## src/rtl/nrisc_mc_sequencer_pkg.sv

```systemverilog
// rtl/nrisc_mc_sequencer_pkg.sv - shared opcode, state and datapath control codes for the nRISC sequencer
package nrisc_mc_sequencer_pkg;

    localparam logic [2:0] OP_RALU = 3'b000;
    localparam logic [2:0] OP_ADDI = 3'b001;
    localparam logic [2:0] OP_LW   = 3'b010;
    localparam logic [2:0] OP_SW   = 3'b011;
    localparam logic [2:0] OP_BEQ  = 3'b100;
    localparam logic [2:0] OP_J    = 3'b101;
    localparam logic [2:0] OP_ILL  = 3'b110;
    localparam logic [2:0] OP_HALT = 3'b111;

    localparam logic [1:0] PC_SRC_INC    = 2'b00;
    localparam logic [1:0] PC_SRC_BRANCH = 2'b01;
    localparam logic [1:0] PC_SRC_JUMP   = 2'b10;

    localparam logic [1:0] ALU_OP_ADD   = 2'b00;
    localparam logic [1:0] ALU_OP_SUB   = 2'b01;
    localparam logic [1:0] ALU_OP_FUNCT = 2'b10;

    typedef enum logic [2:0] {
        ST_HALT,
        ST_FETCH,
        ST_DECODE,
        ST_EXEC,
        ST_MEM,
        ST_WB,
        ST_ERROR
    } state_t;

endpackage

```

## src/rtl/nrisc_mem_watchdog.sv

```systemverilog
// rtl/nrisc_mem_watchdog.sv - counts unacknowledged data-memory wait cycles and flags expiry
module nrisc_mem_watchdog #(
    parameter int MEM_TIMEOUT = 15
) (
    input  logic clock,
    input  logic reset,
    input  logic in_mem,
    input  logic mem_ack,
    output logic expired
);

    localparam int CNT_W = (MEM_TIMEOUT < 2) ? 1 : $clog2(MEM_TIMEOUT + 1);
    localparam logic [CNT_W-1:0] LAST_WAIT = CNT_W'(MEM_TIMEOUT - 1);

    logic [CNT_W-1:0] wait_cnt;

    // Held at zero outside MEM so every access starts counting afresh
    always_ff @(posedge clock or negedge reset) begin
        if (!reset) begin
            wait_cnt <= '0;
        end else if (!in_mem || mem_ack) begin
            wait_cnt <= '0;
        end else begin
            wait_cnt <= wait_cnt + CNT_W'(1);
        end
    end

    // Expires on the MEM_TIMEOUT-th consecutive cycle without an ack; a zero timeout never fires
    assign expired = (MEM_TIMEOUT != 0) && in_mem && !mem_ack && (wait_cnt == LAST_WAIT);

endmodule

```

## src/rtl/nrisc_mc_sequencer.sv

```systemverilog
// rtl/nrisc_mc_sequencer.sv - multi-cycle control FSM driving the nRISC datapath strobes
module nrisc_mc_sequencer
    import nrisc_mc_sequencer_pkg::*;
#(
    parameter int MEM_TIMEOUT   = 15,
    parameter int RETIRE_W      = 16,
    parameter bit START_RUNNING = 1'b1
) (
    input  logic                clock,
    input  logic                reset,
    input  logic                run,
    input  logic                step,
    input  logic [2:0]          instr_op,
    input  logic                alu_zero,
    input  logic                mem_ack,
    output logic                ir_write,
    output logic                pc_write,
    output logic [1:0]          pc_src,
    output logic                reg_write,
    output logic                reg_dst,
    output logic                alu_src,
    output logic [1:0]          alu_op,
    output logic                mem_to_reg,
    output logic                mem_req,
    output logic                mem_we,
    output logic                halted,
    output logic                error,
    output logic [RETIRE_W-1:0] retired
);

    localparam state_t RESET_STATE = START_RUNNING ? ST_FETCH : ST_HALT;

    state_t     state;
    state_t     state_nx;
    logic       step_once;
    logic       step_once_nx;
    logic       run_q;
    logic       retire;
    logic       boundary;
    logic       wd_expired;

    logic       ir_write_d;
    logic       pc_write_d;
    logic [1:0] pc_src_d;
    logic       reg_write_d;
    logic       reg_dst_d;
    logic       alu_src_d;
    logic [1:0] alu_op_d;
    logic       mem_to_reg_d;
    logic       mem_req_d;
    logic       mem_we_d;

    nrisc_mem_watchdog #(
        .MEM_TIMEOUT (MEM_TIMEOUT)
    ) u_watchdog (
        .clock   (clock),
        .reset   (reset),
        .in_mem  (state == ST_MEM),
        .mem_ack (mem_ack),
        .expired (wd_expired)
    );

    // State register, single-step flag and previous run level for edge detection
    always_ff @(posedge clock or negedge reset) begin
        if (!reset) begin
            state     <= RESET_STATE;
            step_once <= 1'b0;
            run_q     <= 1'b0;
        end else begin
            state     <= state_nx;
            step_once <= step_once_nx;
            run_q     <= run;
        end
    end

    // Retired-instruction counter, wraps naturally at its width
    always_ff @(posedge clock or negedge reset) begin
        if (!reset) begin
            retired <= '0;
        end else if (retire) begin
            retired <= retired + RETIRE_W'(1);
        end
    end

    // Next-state and strobe decode from current state and opcode
    always_comb begin
        state_nx     = state;
        step_once_nx = step_once;
        retire       = 1'b0;
        boundary     = 1'b0;
        ir_write_d   = 1'b0;
        pc_write_d   = 1'b0;
        pc_src_d     = PC_SRC_INC;
        reg_write_d  = 1'b0;
        reg_dst_d    = 1'b0;
        alu_src_d    = 1'b0;
        alu_op_d     = ALU_OP_ADD;
        mem_to_reg_d = 1'b0;
        mem_req_d    = 1'b0;
        mem_we_d     = 1'b0;
        case (state)
            ST_HALT: begin
                if (step) begin
                    state_nx     = ST_FETCH;
                    step_once_nx = 1'b1;
                end else if (run && !run_q) begin
                    state_nx     = ST_FETCH;
                    step_once_nx = 1'b0;
                end
            end
            ST_FETCH: begin
                ir_write_d = 1'b1;
                pc_write_d = 1'b1;
                pc_src_d   = PC_SRC_INC;
                state_nx   = ST_DECODE;
            end
            ST_DECODE: begin
                case (instr_op)
                    OP_J: begin
                        pc_write_d = 1'b1;
                        pc_src_d   = PC_SRC_JUMP;
                        retire     = 1'b1;
                        boundary   = 1'b1;
                    end
                    OP_HALT: begin
                        retire       = 1'b1;
                        state_nx     = ST_HALT;
                        step_once_nx = 1'b0;
                    end
                    OP_ILL:  state_nx = ST_ERROR;
                    default: state_nx = ST_EXEC;
                endcase
            end
            ST_EXEC: begin
                case (instr_op)
                    OP_RALU: begin
                        alu_op_d = ALU_OP_FUNCT;
                        state_nx = ST_WB;
                    end
                    OP_BEQ: begin
                        alu_op_d   = ALU_OP_SUB;
                        pc_write_d = alu_zero;
                        pc_src_d   = PC_SRC_BRANCH;
                        retire     = 1'b1;
                        boundary   = 1'b1;
                    end
                    OP_ADDI: begin
                        alu_src_d = 1'b1;
                        state_nx  = ST_WB;
                    end
                    default: begin
                        alu_src_d = 1'b1;
                        state_nx  = ST_MEM;
                    end
                endcase
            end
            ST_MEM: begin
                mem_req_d = 1'b1;
                mem_we_d  = (instr_op == OP_SW);
                if (wd_expired) begin
                    state_nx = ST_ERROR;
                end else if (mem_ack) begin
                    if (instr_op == OP_SW) begin
                        retire   = 1'b1;
                        boundary = 1'b1;
                    end else begin
                        state_nx = ST_WB;
                    end
                end
            end
            ST_WB: begin
                reg_write_d  = 1'b1;
                reg_dst_d    = (instr_op == OP_RALU);
                mem_to_reg_d = (instr_op == OP_LW);
                retire       = 1'b1;
                boundary     = 1'b1;
            end
            ST_ERROR: state_nx = ST_ERROR;
            default:  state_nx = ST_ERROR;
        endcase
        // A single-stepped instruction always parks in HALT, whatever run says
        if (boundary) begin
            state_nx     = (run && !step_once) ? ST_FETCH : ST_HALT;
            step_once_nx = 1'b0;
        end
    end

    // Strobes are forced low while reset is held so a pending access aborts at once
    assign ir_write   = reset && ir_write_d;
    assign pc_write   = reset && pc_write_d;
    assign pc_src     = reset ? pc_src_d : 2'b00;
    assign reg_write  = reset && reg_write_d;
    assign reg_dst    = reset && reg_dst_d;
    assign alu_src    = reset && alu_src_d;
    assign alu_op     = reset ? alu_op_d : 2'b00;
    assign mem_to_reg = reset && mem_to_reg_d;
    assign mem_req    = reset && mem_req_d;
    assign mem_we     = reset && mem_we_d;
    assign halted     = (state == ST_HALT);
    assign error      = (state == ST_ERROR);

endmodule

```

## config.mk

```make
export PLATFORM = ihp-sg13g2
export DESIGN_NAME = nrisc_mc_sequencer
export DESIGN_NICKNAME = d
export VERILOG_FILES = /design/src/rtl/nrisc_mc_sequencer_pkg.sv /design/src/rtl/nrisc_mem_watchdog.sv /design/src/rtl/nrisc_mc_sequencer.sv
export SDC_FILE = /design/constraint.sdc
export NUM_CORES = 1
export LEC_CHECK = 0
export BUFFER_PORTS_ARGS = -buffer_cell sg13g2_buf_2
export CORE_ASPECT_RATIO = 1.25
export CORE_MARGIN = 24
export CORE_UTILIZATION = 45
export CTS_BUF_LIST = sg13g2_buf_8
export DETAILED_ROUTE_END_ITERATION = 6
export GPL_ROUTABILITY_DRIVEN = 0
export PLACE_DENSITY_LB_ADDON = 0.1
export SETUP_SLACK_MARGIN = 0.1
export SYNTH_ARGS = -nofsm -noshare
export SYNTH_HDL_FRONTEND = slang
export SYNTH_HIERARCHICAL = 1
export SYNTH_SLANG_ARGS = --single-unit
```

## constraint.sdc

```tcl
create_clock -name clock -period 2.2 [get_ports clock]
set_input_delay 0.22 -clock clock [delete_from_list [all_inputs] [get_ports clock]]
set_output_delay 0.22 -clock clock [all_outputs]
set_load 0.01 [all_outputs]
```

==> out/qor.txt, run 1 <==
postcts setup bufs: 0
GRT Util Overall: 4.699%
FILL cells: 311
initial core utilization: 48.69%
NumNets Final: 208
WL/cell: 25.65 um
FP Rows: 21
Hold Path Cell Cnt: 1
peak supply drop: 3.382 mV
most common cell after layout, fill and taps aside: buf_2
Via Count: 1255
total CTS buffers: 5
FMAX: 0.6401 GHz
Initial DRC Count: 78
crit path DAT: 1570 ps
Die Footprint: 0.01555 mm2
r2r worst-path depth: 9
sequential fraction of the synthesis area: 46.49%
Synth cell types: 29
H-tree lvl count: 2
post-CTS sizing: 0
Layout Cells excl Fill: 200
max cap viols: 0
count of final setup violators: 0
ANT cells: 0
Worst slew margin: 88.94%
startpoint class of the critical path: flop
clk_skew: 1.360 ps
Worst Tran Pin Value: 277.2 ps
YS warnings: 4
Mapped Cells: 151
Post-Route WL: 5.129 mm
pins over their fanout limit: 0
crit end category: flop
Post-Route Setup TNS: 0 ps
leak pwr: 164.5 nW
n_taps: 0
Port Buf Inserts: 38
vias in the first global route: 1246
min Tclk post-route: 1562 ps
crit path max fanout: 8
final-report max-slew violation count: 0
final setup margin: 637.7 ps
net count after synthesis: 160
first-pass GRT wire length: 8.071 mm
largest net degree at the start of global routing: 9
Final Hold Fails: 0
Root Driver: buf_8
TritonRoute pass-1 iters: 4
kind of critical path: flop to flop
clk buf depth: 2
Worst EP required: 2210 ps
Synth Register Bits: 25
Inst Count DP: 192
Hold Path Class: input pin to flop
CTS tree: done
post-DP HPWL: 4.156 mm
Vias/cell: 6.275
Post-CTS Hold Buffers: 0
final period utilization: 71.01%
CORE AREA: 0.005411 mm2
Area Overhead vs Synth: 14.12%
Clock Pin Slew Worst Setup and Hold Paths: 30 ps
Syn Std Cell Area: 0.002635 mm2
R2R Setup Slk: 640 ps
Syn Area/Cell: 17.45 um2
Clk Latency, worst-skew pair: 140 ps
prevailing post-synth register cell: dfrbpq_1
Antenna Violating Nets Remaining: 0
most frequent cells in the layout: 38 x buf_2, 25 x dfrbpq_1, 17 x xnor2_1
pre-CTS setup slack: 666.4 ps
GRT Residual Overflow: 0
Yosys top cell by area: dfrbpq_1
Area contributors post-synth: dfrbpq_1 46%, xnor2_1 9.4%, buf_16 3.4%
share of the synthesized area in the top cell type: 46.49%
Die Width: 116.4 um
share of cells above drive strength 1: 23.00%
status: finished clean
Die H: 133.5 um
drc violations: 0
PD cells: 485.6 mW/mm2
antenna violations before repair: 0
unrepaired setup endpoints after global routing: false
CTS sink cnt: 25
top-level I/O count: 39
[area by class of cell]
class	instances	area [um2]	share of cell area, %
clock buffer	5	117.9	3.923
clock inverter	3	16.33	0.5432
inverter	10	54.43	1.811
multi-input combinational	106	1154	38.38
sequential	25	1225	40.74
timing repair buffer	51	439.1	14.60
[where the power goes]
group | internal [mW] | switching [mW] | total, mW
combinational | 0.155 | 0.231 | 0.385
sequential | 0.736 | 0.0586 | 0.795
clock | 0.172 | 0.108 | 0.280
[kinds of logic (layout without fill, tap and decap cells)]
group,after synthesis,after routing,synth area share (%)
AND/OR/NAND/NOR,74,74,27.96
XOR/XNOR,19,19,10.47
AO/OA/AOI/OAI,12,12,4.683
buffers and inverters,20,69,9.711
multiplexers,1,1,0.6887
flip-flops,25,25,46.49
[routing by layer]
metal   vias up  routed length [um]  global-route usage, %
Metal1      634                   -                      -
Metal2      574                2494                  11.91
Metal3       47                2350                  7.175
Metal4        0                 284                 0.3645
Metal5        -                   0                      0
[cells in the mapped netlist (all sizes together) (6+ instances only)]
library cell / number
nor3: 6
nor4: 6
nor2: 12
xnor2: 17
a21oi: 6
nand4: 8
and2: 7
dfrbpq: 25
inv: 10
nand2: 9
buf: 10
nand3: 10
[path summary, 6_finish.rpt]
path                                         from                 endpoint
max in group asynchronous                   reset   retired[6]$_DFFE_PN0P_
hold reg to reg            retired[0]$_DFFE_PN0P_   retired[0]$_DFFE_PN0P_
hold / removal                                run          run_q$_DFF_PN0_
min in group asynchronous                   reset  retired[14]$_DFFE_PN0P_
setup / recovery             state[2]$_DFFE_PN0P_   retired[7]$_DFFE_PN0P_
setup reg to reg             state[2]$_DFFE_PN0P_   retired[7]$_DFFE_PN0P_
[sequential cells by signal, indices dropped and copies added (netlist names)]
register and cells:
run_q 1, retired 16, state 3, step_once 1, u_watchdog/wait_cnt 4
[worst max-delay path, cell delays in order, from the launching register on]
cell      delay, ps
dfrbpq_1        240
nand3b_1        180
inv_1            70
nand2b_2         90
nor4_2          230
nor4_2          110
or4_1           180
buf_1           150
nand4_1         100
xnor2_1          90
[stage by stage]
stage          util (%)  total power, mW  hold slack [ps]  area [um2]
3_5_place_dp      53.09            1.185            277.9        2872
5_1_grt           55.57            1.542            169.3        3006
2_1_floorplan         -            1.147            252.2        2635
4_1_cts           55.57            1.470            173.8        3006
6_report          55.57            1.460            179.0        3006
3_3_place_gp      53.09            1.180            270.3        2872
No activity file was read; power rests on OpenSTA's default activity.
==> inputs of run 2 (changes only) <==
==> constraint.sdc (replaced) <==
create_clock -name clock -period 1.3 [get_ports clock]
set_input_delay 0.13 -clock clock [delete_from_list [all_inputs] [get_ports clock]]
set_output_delay 0.13 -clock clock [all_outputs]
set_load 0.01 [all_outputs]
==> run 2 against run 1 <==
  * The flow now finishes with violations (setup timing)
  * Register-to-register slack lost 660 ps
  * Via count grew 2.5%
  * Sequential cell count is the same
  * Fmax grew 18%
  * Non-clock buffer count grew 21
  * Die area is the same
  * Wire length grew 6.7%
  * Clock power grew 68%
  * Sequential share of layout area shrank 3.5 points
  * Total power grew 85%
==> out/qor.txt, run 2 (synthesized netlist as in run 1, its figures left out) <==
status: finished, violations left
violated checks: setup timing
Clock Pin Slew Worst Setup and Hold Paths: 30 ps
pins over their fanout limit: 0
Clk Latency, worst-skew pair: 140 ps
final setup margin: -23.45 ps
Antenna Violating Nets Remaining: 0
CTS sink cnt: 25
Initial DRC Count: 117
NumNets Final: 229
Die Width: 116.4 um
Port Buf Inserts: 38
startpoint class of the critical path: flop
crit path DAT: 1330 ps
Regs by FF count: retired: 16 flops, u_watchdog/wait_cnt: 4 flops, state: 3 flops
Inst Count DP: 201
wire length on Metal3: 2.298 mm
top routing layer used: Metal4
n_taps: 0
crit end category: flop
initial core utilization: 48.69%
clk_skew: 2.357 ps
Vias/cell: 5.824
CTS tree: done
count of final setup violators: 3
most frequent cells in the layout: 44 x buf_2, 24 x buf_1, 23 x dfrbpq_1
Via Count: 1287
largest net degree at the start of global routing: 9
Worst EP required: 1310 ps
peak supply drop: 15.64 mV
WL/cell: 24.76 um
Post-Route WL: 5.473 mm
pre-CTS setup slack: -12.44 ps
vias in the first global route: 1274
PD cells: 820.6 mW/mm2
max cap viols: 0
CORE AREA: 0.005411 mm2
H-tree lvl count: 2
share of cells above drive strength 1: 31.67%
Hold WS: 86.99 ps
max reg flops: 16
antenna violations before repair: 0
GRT Util Overall: 4.705%
Die H: 133.5 um
top-level I/O count: 39
Area Overhead vs Synth: 25.21%
Worst Tran Pin Value: 195.2 ps
final period utilization: 101.8%
Layout Cells excl Fill: 221
total CTS buffers: 5
FP Rows: 21
TritonRoute pass-1 iters: 4
ANT cells: 0
FILL cells: 316
Final Hold Fails: 0
FMAX: 0.7556 GHz
unrepaired setup endpoints after global routing: true
GRT Residual Overflow: 0
Worst slew margin: 92.22%
R2R Setup Slk: -20 ps
min Tclk post-route: 1323 ps
Post-CTS Hold Buffers: 0
drc violations: 0
most common cell after layout, fill and taps aside: buf_2
first-pass GRT wire length: 8.049 mm
leak pwr: 145.8 nW
crit path max fanout: 8
Metal2 Wirelength: 3.032 mm
Hold Path Class: input pin to flop
Root Driver: buf_8
Top reg by flops: retired
post-DP HPWL: 4.248 mm
final-report max-slew violation count: 0
Die Footprint: 0.01555 mm2
kind of critical path: flop to flop
Metal4 Wirelength: 142 um
clk buf depth: 2
-- run 2: cell count changes in the layout (fill, tap and decap cells not counted), moves of 4 or more --
cell    before  now
nor4_1       4    0
nor4_2       2    6
buf_1       13   24
buf_2       38   44
-- run 2: layout make-up --
| class | instances | area (um2) | share of cell area (%) |
|---|---|---|---|
| multi-input combinational | 106 | 1230 | 37.29 |
| clock buffer | 5 | 117.9 | 3.575 |
| inverter | 10 | 56.25 | 1.705 |
| clock inverter | 3 | 16.33 | 0.4950 |
| sequential | 25 | 1228 | 37.24 |
| timing repair buffer | 72 | 649.6 | 19.69 |
-- run 2: routing by layer --
| layer | vias up | GRT usage (%) |
|---|---|---|
| Metal5 | - | 0 |
| Metal4 | 0 | 0.2734 |
| Metal3 | 29 | 6.926 |
| Metal2 | 579 | 12.36 |
| Metal1 | 679 | - |
-- run 2: worst paths after layout --
| check | startpoint | to | cells after the start |
|---|---|---|---|
| worst max-delay path | state[1]$_DFFE_PN0P_ | retired[9]$_DFFE_PN0P_ | 9 |
| worst min-delay path | run | run_q$_DFF_PN0_ | 1 |
| worst max register to register | state[1]$_DFFE_PN0P_ | retired[9]$_DFFE_PN0P_ | 9 |
| worst min register to register | retired[15]$_DFFE_PN0P_ | retired[15]$_DFFE_PN0P_ | 1 |
| max in group asynchronous | reset | retired[4]$_DFFE_PN0P_ | 4 |
| min in group asynchronous | reset | retired[0]$_DFFE_PN0P_ | 1 |
-- run 2: critical path, cell delays in order, from the launching register on --
cell and delay [ps]:
dfrbpq_2 200, nand3b_1 150, inv_1 60, nand2b_2 60, nor4_2 160, nor4_2 90, or4_1 190, buf_4 110
nand4_1 70, xnor2_1 100
-- run 2: what timing repair did --
item / in CTS / in global routing
gates resized for setup: 9 / 17
setup buffers: 7 / 5
pin swaps: 3 / 6
endpoints found under the setup margin: 25 / 26
-- run 2: per-stage QoR --
step           power, mW  util (%)  setup TNS [ps]  instance area (um2)
2_1_floorplan      1.944         -          -944.3                 2636
3_3_place_gp       2.017     54.36               0                 2941
3_5_place_dp       2.037     54.36          -36.32                 2941
4_1_cts            2.598     58.62               0                 3172
5_1_grt            2.844     60.97           -1631                 3299
6_report           2.707     60.97          -36.33                 3299
-- run 2: where the power goes --
group	switching (mW)	total [mW]	internal, mW
Combinational	0.474	0.898	0.424
Sequential	0.0873	1.34	1.25
Clock	0.180	0.471	0.291
==> inputs of run 3 (changes only) <==
--- a/config.mk
+++ b/config.mk
@@ -12,7 +12,7 @@
 export CTS_BUF_LIST = sg13g2_buf_8
 export DETAILED_ROUTE_END_ITERATION = 6
 export GPL_ROUTABILITY_DRIVEN = 0
-export PLACE_DENSITY_LB_ADDON = 0.1
+export PLACE_DENSITY = 0.84
 export SETUP_SLACK_MARGIN = 0.1
 export SYNTH_ARGS = -nofsm -noshare
 export SYNTH_HDL_FRONTEND = slang
==> run 3 against run 2 <==
  * The run now ends clean
  * Sequential cell count unchanged
  * Combinational power up 7.2%
  * Clock skew increased by 0.63 ps
  * Wire length rose by 0.97%
  * Cell area increased by 2.9%
  * Final cell count up 4.5%
  * Non-clock buffer count up 10
  * Via count increased by 3.8%
  * Fmax grew 3.7%
  * Count of clock-buffer cells in the layout unchanged
  * Core utilization rose by 1.7 points
  * Setup slack better by 47 ps
  * Largest cell class unchanged
==> out/qor.txt, run 3 (synthesized netlist as in run 1, its figures left out) <==
crit end category: flop
Layout Cells excl Fill: 231
Regs by FF count: retired: 16 flops, u_watchdog/wait_cnt: 4 flops, state: 3 flops
unrepaired setup endpoints after global routing: true
TritonRoute pass-1 iters: 4
slowest CP cell: dfrbpq_2
top-level I/O count: 39
Worst EP required: 1320 ps
first-pass GRT wire length: 8.323 mm
clk_skew: 2.988 ps
most common cell after layout, fill and taps aside: buf_2
max reg flops: 16
kind of critical path: flop to flop
Clock Pin Slew Worst Setup and Hold Paths: 30 ps
crit path DAT: 1290 ps
fin area: 0.003393 mm2
max cap viols: 0
PD cells: 815.7 mW/mm2
share of cells above drive strength 1: 33.33%
Via Count: 1336
Vias/cell: 5.784
Area Overhead vs Synth: 28.79%
Metal4 Wirelength: 145 um
initial core utilization: 48.69%
final period utilization: 98.17%
pins over their fanout limit: 0
max incr delay on CP: 180 ps
n_taps: 0
CTS tree: done
peak supply drop: 7.755 mV
GRT Util Overall: 4.790%
Antenna Violating Nets Remaining: 0
Die Width: 116.4 um
Die Footprint: 0.01555 mm2
Final Hold Fails: 0
startpoint class of the critical path: flop
Initial DRC Count: 116
clk buf depth: 2
Port Buf Inserts: 38
antenna violations before repair: 0
Metal2 Wirelength: 2.778 mm
NumNets Final: 239
Hold WS: 92.80 ps
final-report max-slew violation count: 0
ANT cells: 0
Inst Count DP: 199
Worst Tran Pin Value: 224.2 ps
Post-Route WL: 5.526 mm
Worst slew margin: 91.06%
CORE AREA: 0.005411 mm2
GRT Residual Overflow: 0
crit path max fanout: 8
Clk Latency, worst-skew pair: 140 ps
Root Driver: buf_8
leak pwr: 149.0 nW
FMAX: 0.7835 GHz
largest net degree at the start of global routing: 9
most frequent cells in the layout: 45 x buf_2, 32 x buf_1, 23 x dfrbpq_1
Area after DPL: 0.002925 mm2
count of final setup violators: 0
crit-path cells: nand3b_1 > buf_1 > buf_2 > nor4_2 > or4_1 > buf_8 > nand4_1 > xnor2_1
FP Rows: 21
total CTS buffers: 5
CTS sink cnt: 25
H-tree lvl count: 2
Post-CTS Hold Buffers: 0
pre-CTS setup slack: -17.98 ps
min Tclk post-route: 1276 ps
Top reg by flops: retired
status: finished clean
WL/cell: 23.92 um
post-DP HPWL: 4.042 mm
Hold Path Class: input pin to flop
vias in the first global route: 1342
final setup margin: 23.74 ps
wire length on Metal3: 2.602 mm
drc violations: 0
Die H: 133.5 um
overall power: 2.768 mW
[run 3: cell types whose count changed in the layout (fill, tap and decap cells not counted)]
cell     delta
buf_1       +8
buf_2       +1
buf_8       +1
nand2_1     -2
nand2_2     +2
nor2_1      -5
nor2_2      +5
nor4_1      +2
nor4_2      -2
[run 3: final timing paths]
kind,from,to,slack (ps),cells past startpoint
max reg2reg,state[1]$_DFFE_PN0P_,retired[9]$_DFFE_PN0P_,20,8
min,run,run_q$_DFF_PN0_,90,1
max,state[1]$_DFFE_PN0P_,retired[9]$_DFFE_PN0P_,20,8
max in group asynchronous,reset,retired[3]$_DFFE_PN0P_,460,4
min reg2reg,retired[15]$_DFFE_PN0P_,retired[15]$_DFFE_PN0P_,280,1
min in group asynchronous,reset,u_watchdog/wait_cnt[1]$_DFF_PN0_,370,2
[run 3: routing by layer]
metal | global-route usage (%) | vias up | part of all wire, %
Metal3 | 7.743 | 33 | 47
Metal4 | 0 | 0 | 2.6
Metal1 | - | 703 | -
Metal5 | 0 | - | 0
Metal2 | 11.94 | 600 | 50
[run 3: area by class of cell]
class	instances	area [um2]
fillers	274	2018
multi-input cells	106	1234
flip-flops and latches	25	1228
repair buffers	82	740.3
clock buffers	5	117.9
inverters	10	56.25
clock inverters	3	16.33
[run 3: power by group]
part / internal, mW / switching [mW]
Clock: 0.291 / 0.187
Sequential: 1.25 / 0.0763
Combinational: 0.461 / 0.502
[run 3: through the flow]
| stage | util, % | TNS (ps) |
|---|---|---|
| 2_1_floorplan | - | -944.3 |
| 3_3_place_gp | 54.06 | 0 |
| 3_5_place_dp | 54.06 | -24.07 |
| 4_1_cts | 59.15 | 0 |
| 5_1_grt | 62.71 | -1075 |
| 6_report | 62.71 | 0 |
[run 3: worst max-delay path: cells and delay by family, from the launching register on]
family | cells | cell delay [ps]
buffers and inverters | 3 | 280
DFF | 1 | 180
and+or+nand+nor | 4 | 570
xor gates and xnor gates | 1 | 130
[run 3: timing repair]
| item | in CTS | in global routing |
|---|---|---|
| gates cloned | 0 | 0 |
| setup buffers | 14 | 10 |
| setup endpoints to repair | 26 | 33 |
| pin swaps | 4 | 20 |
| endpoints found under the hold margin | 0 | 0 |
| gates resized for setup | 9 | 28 |
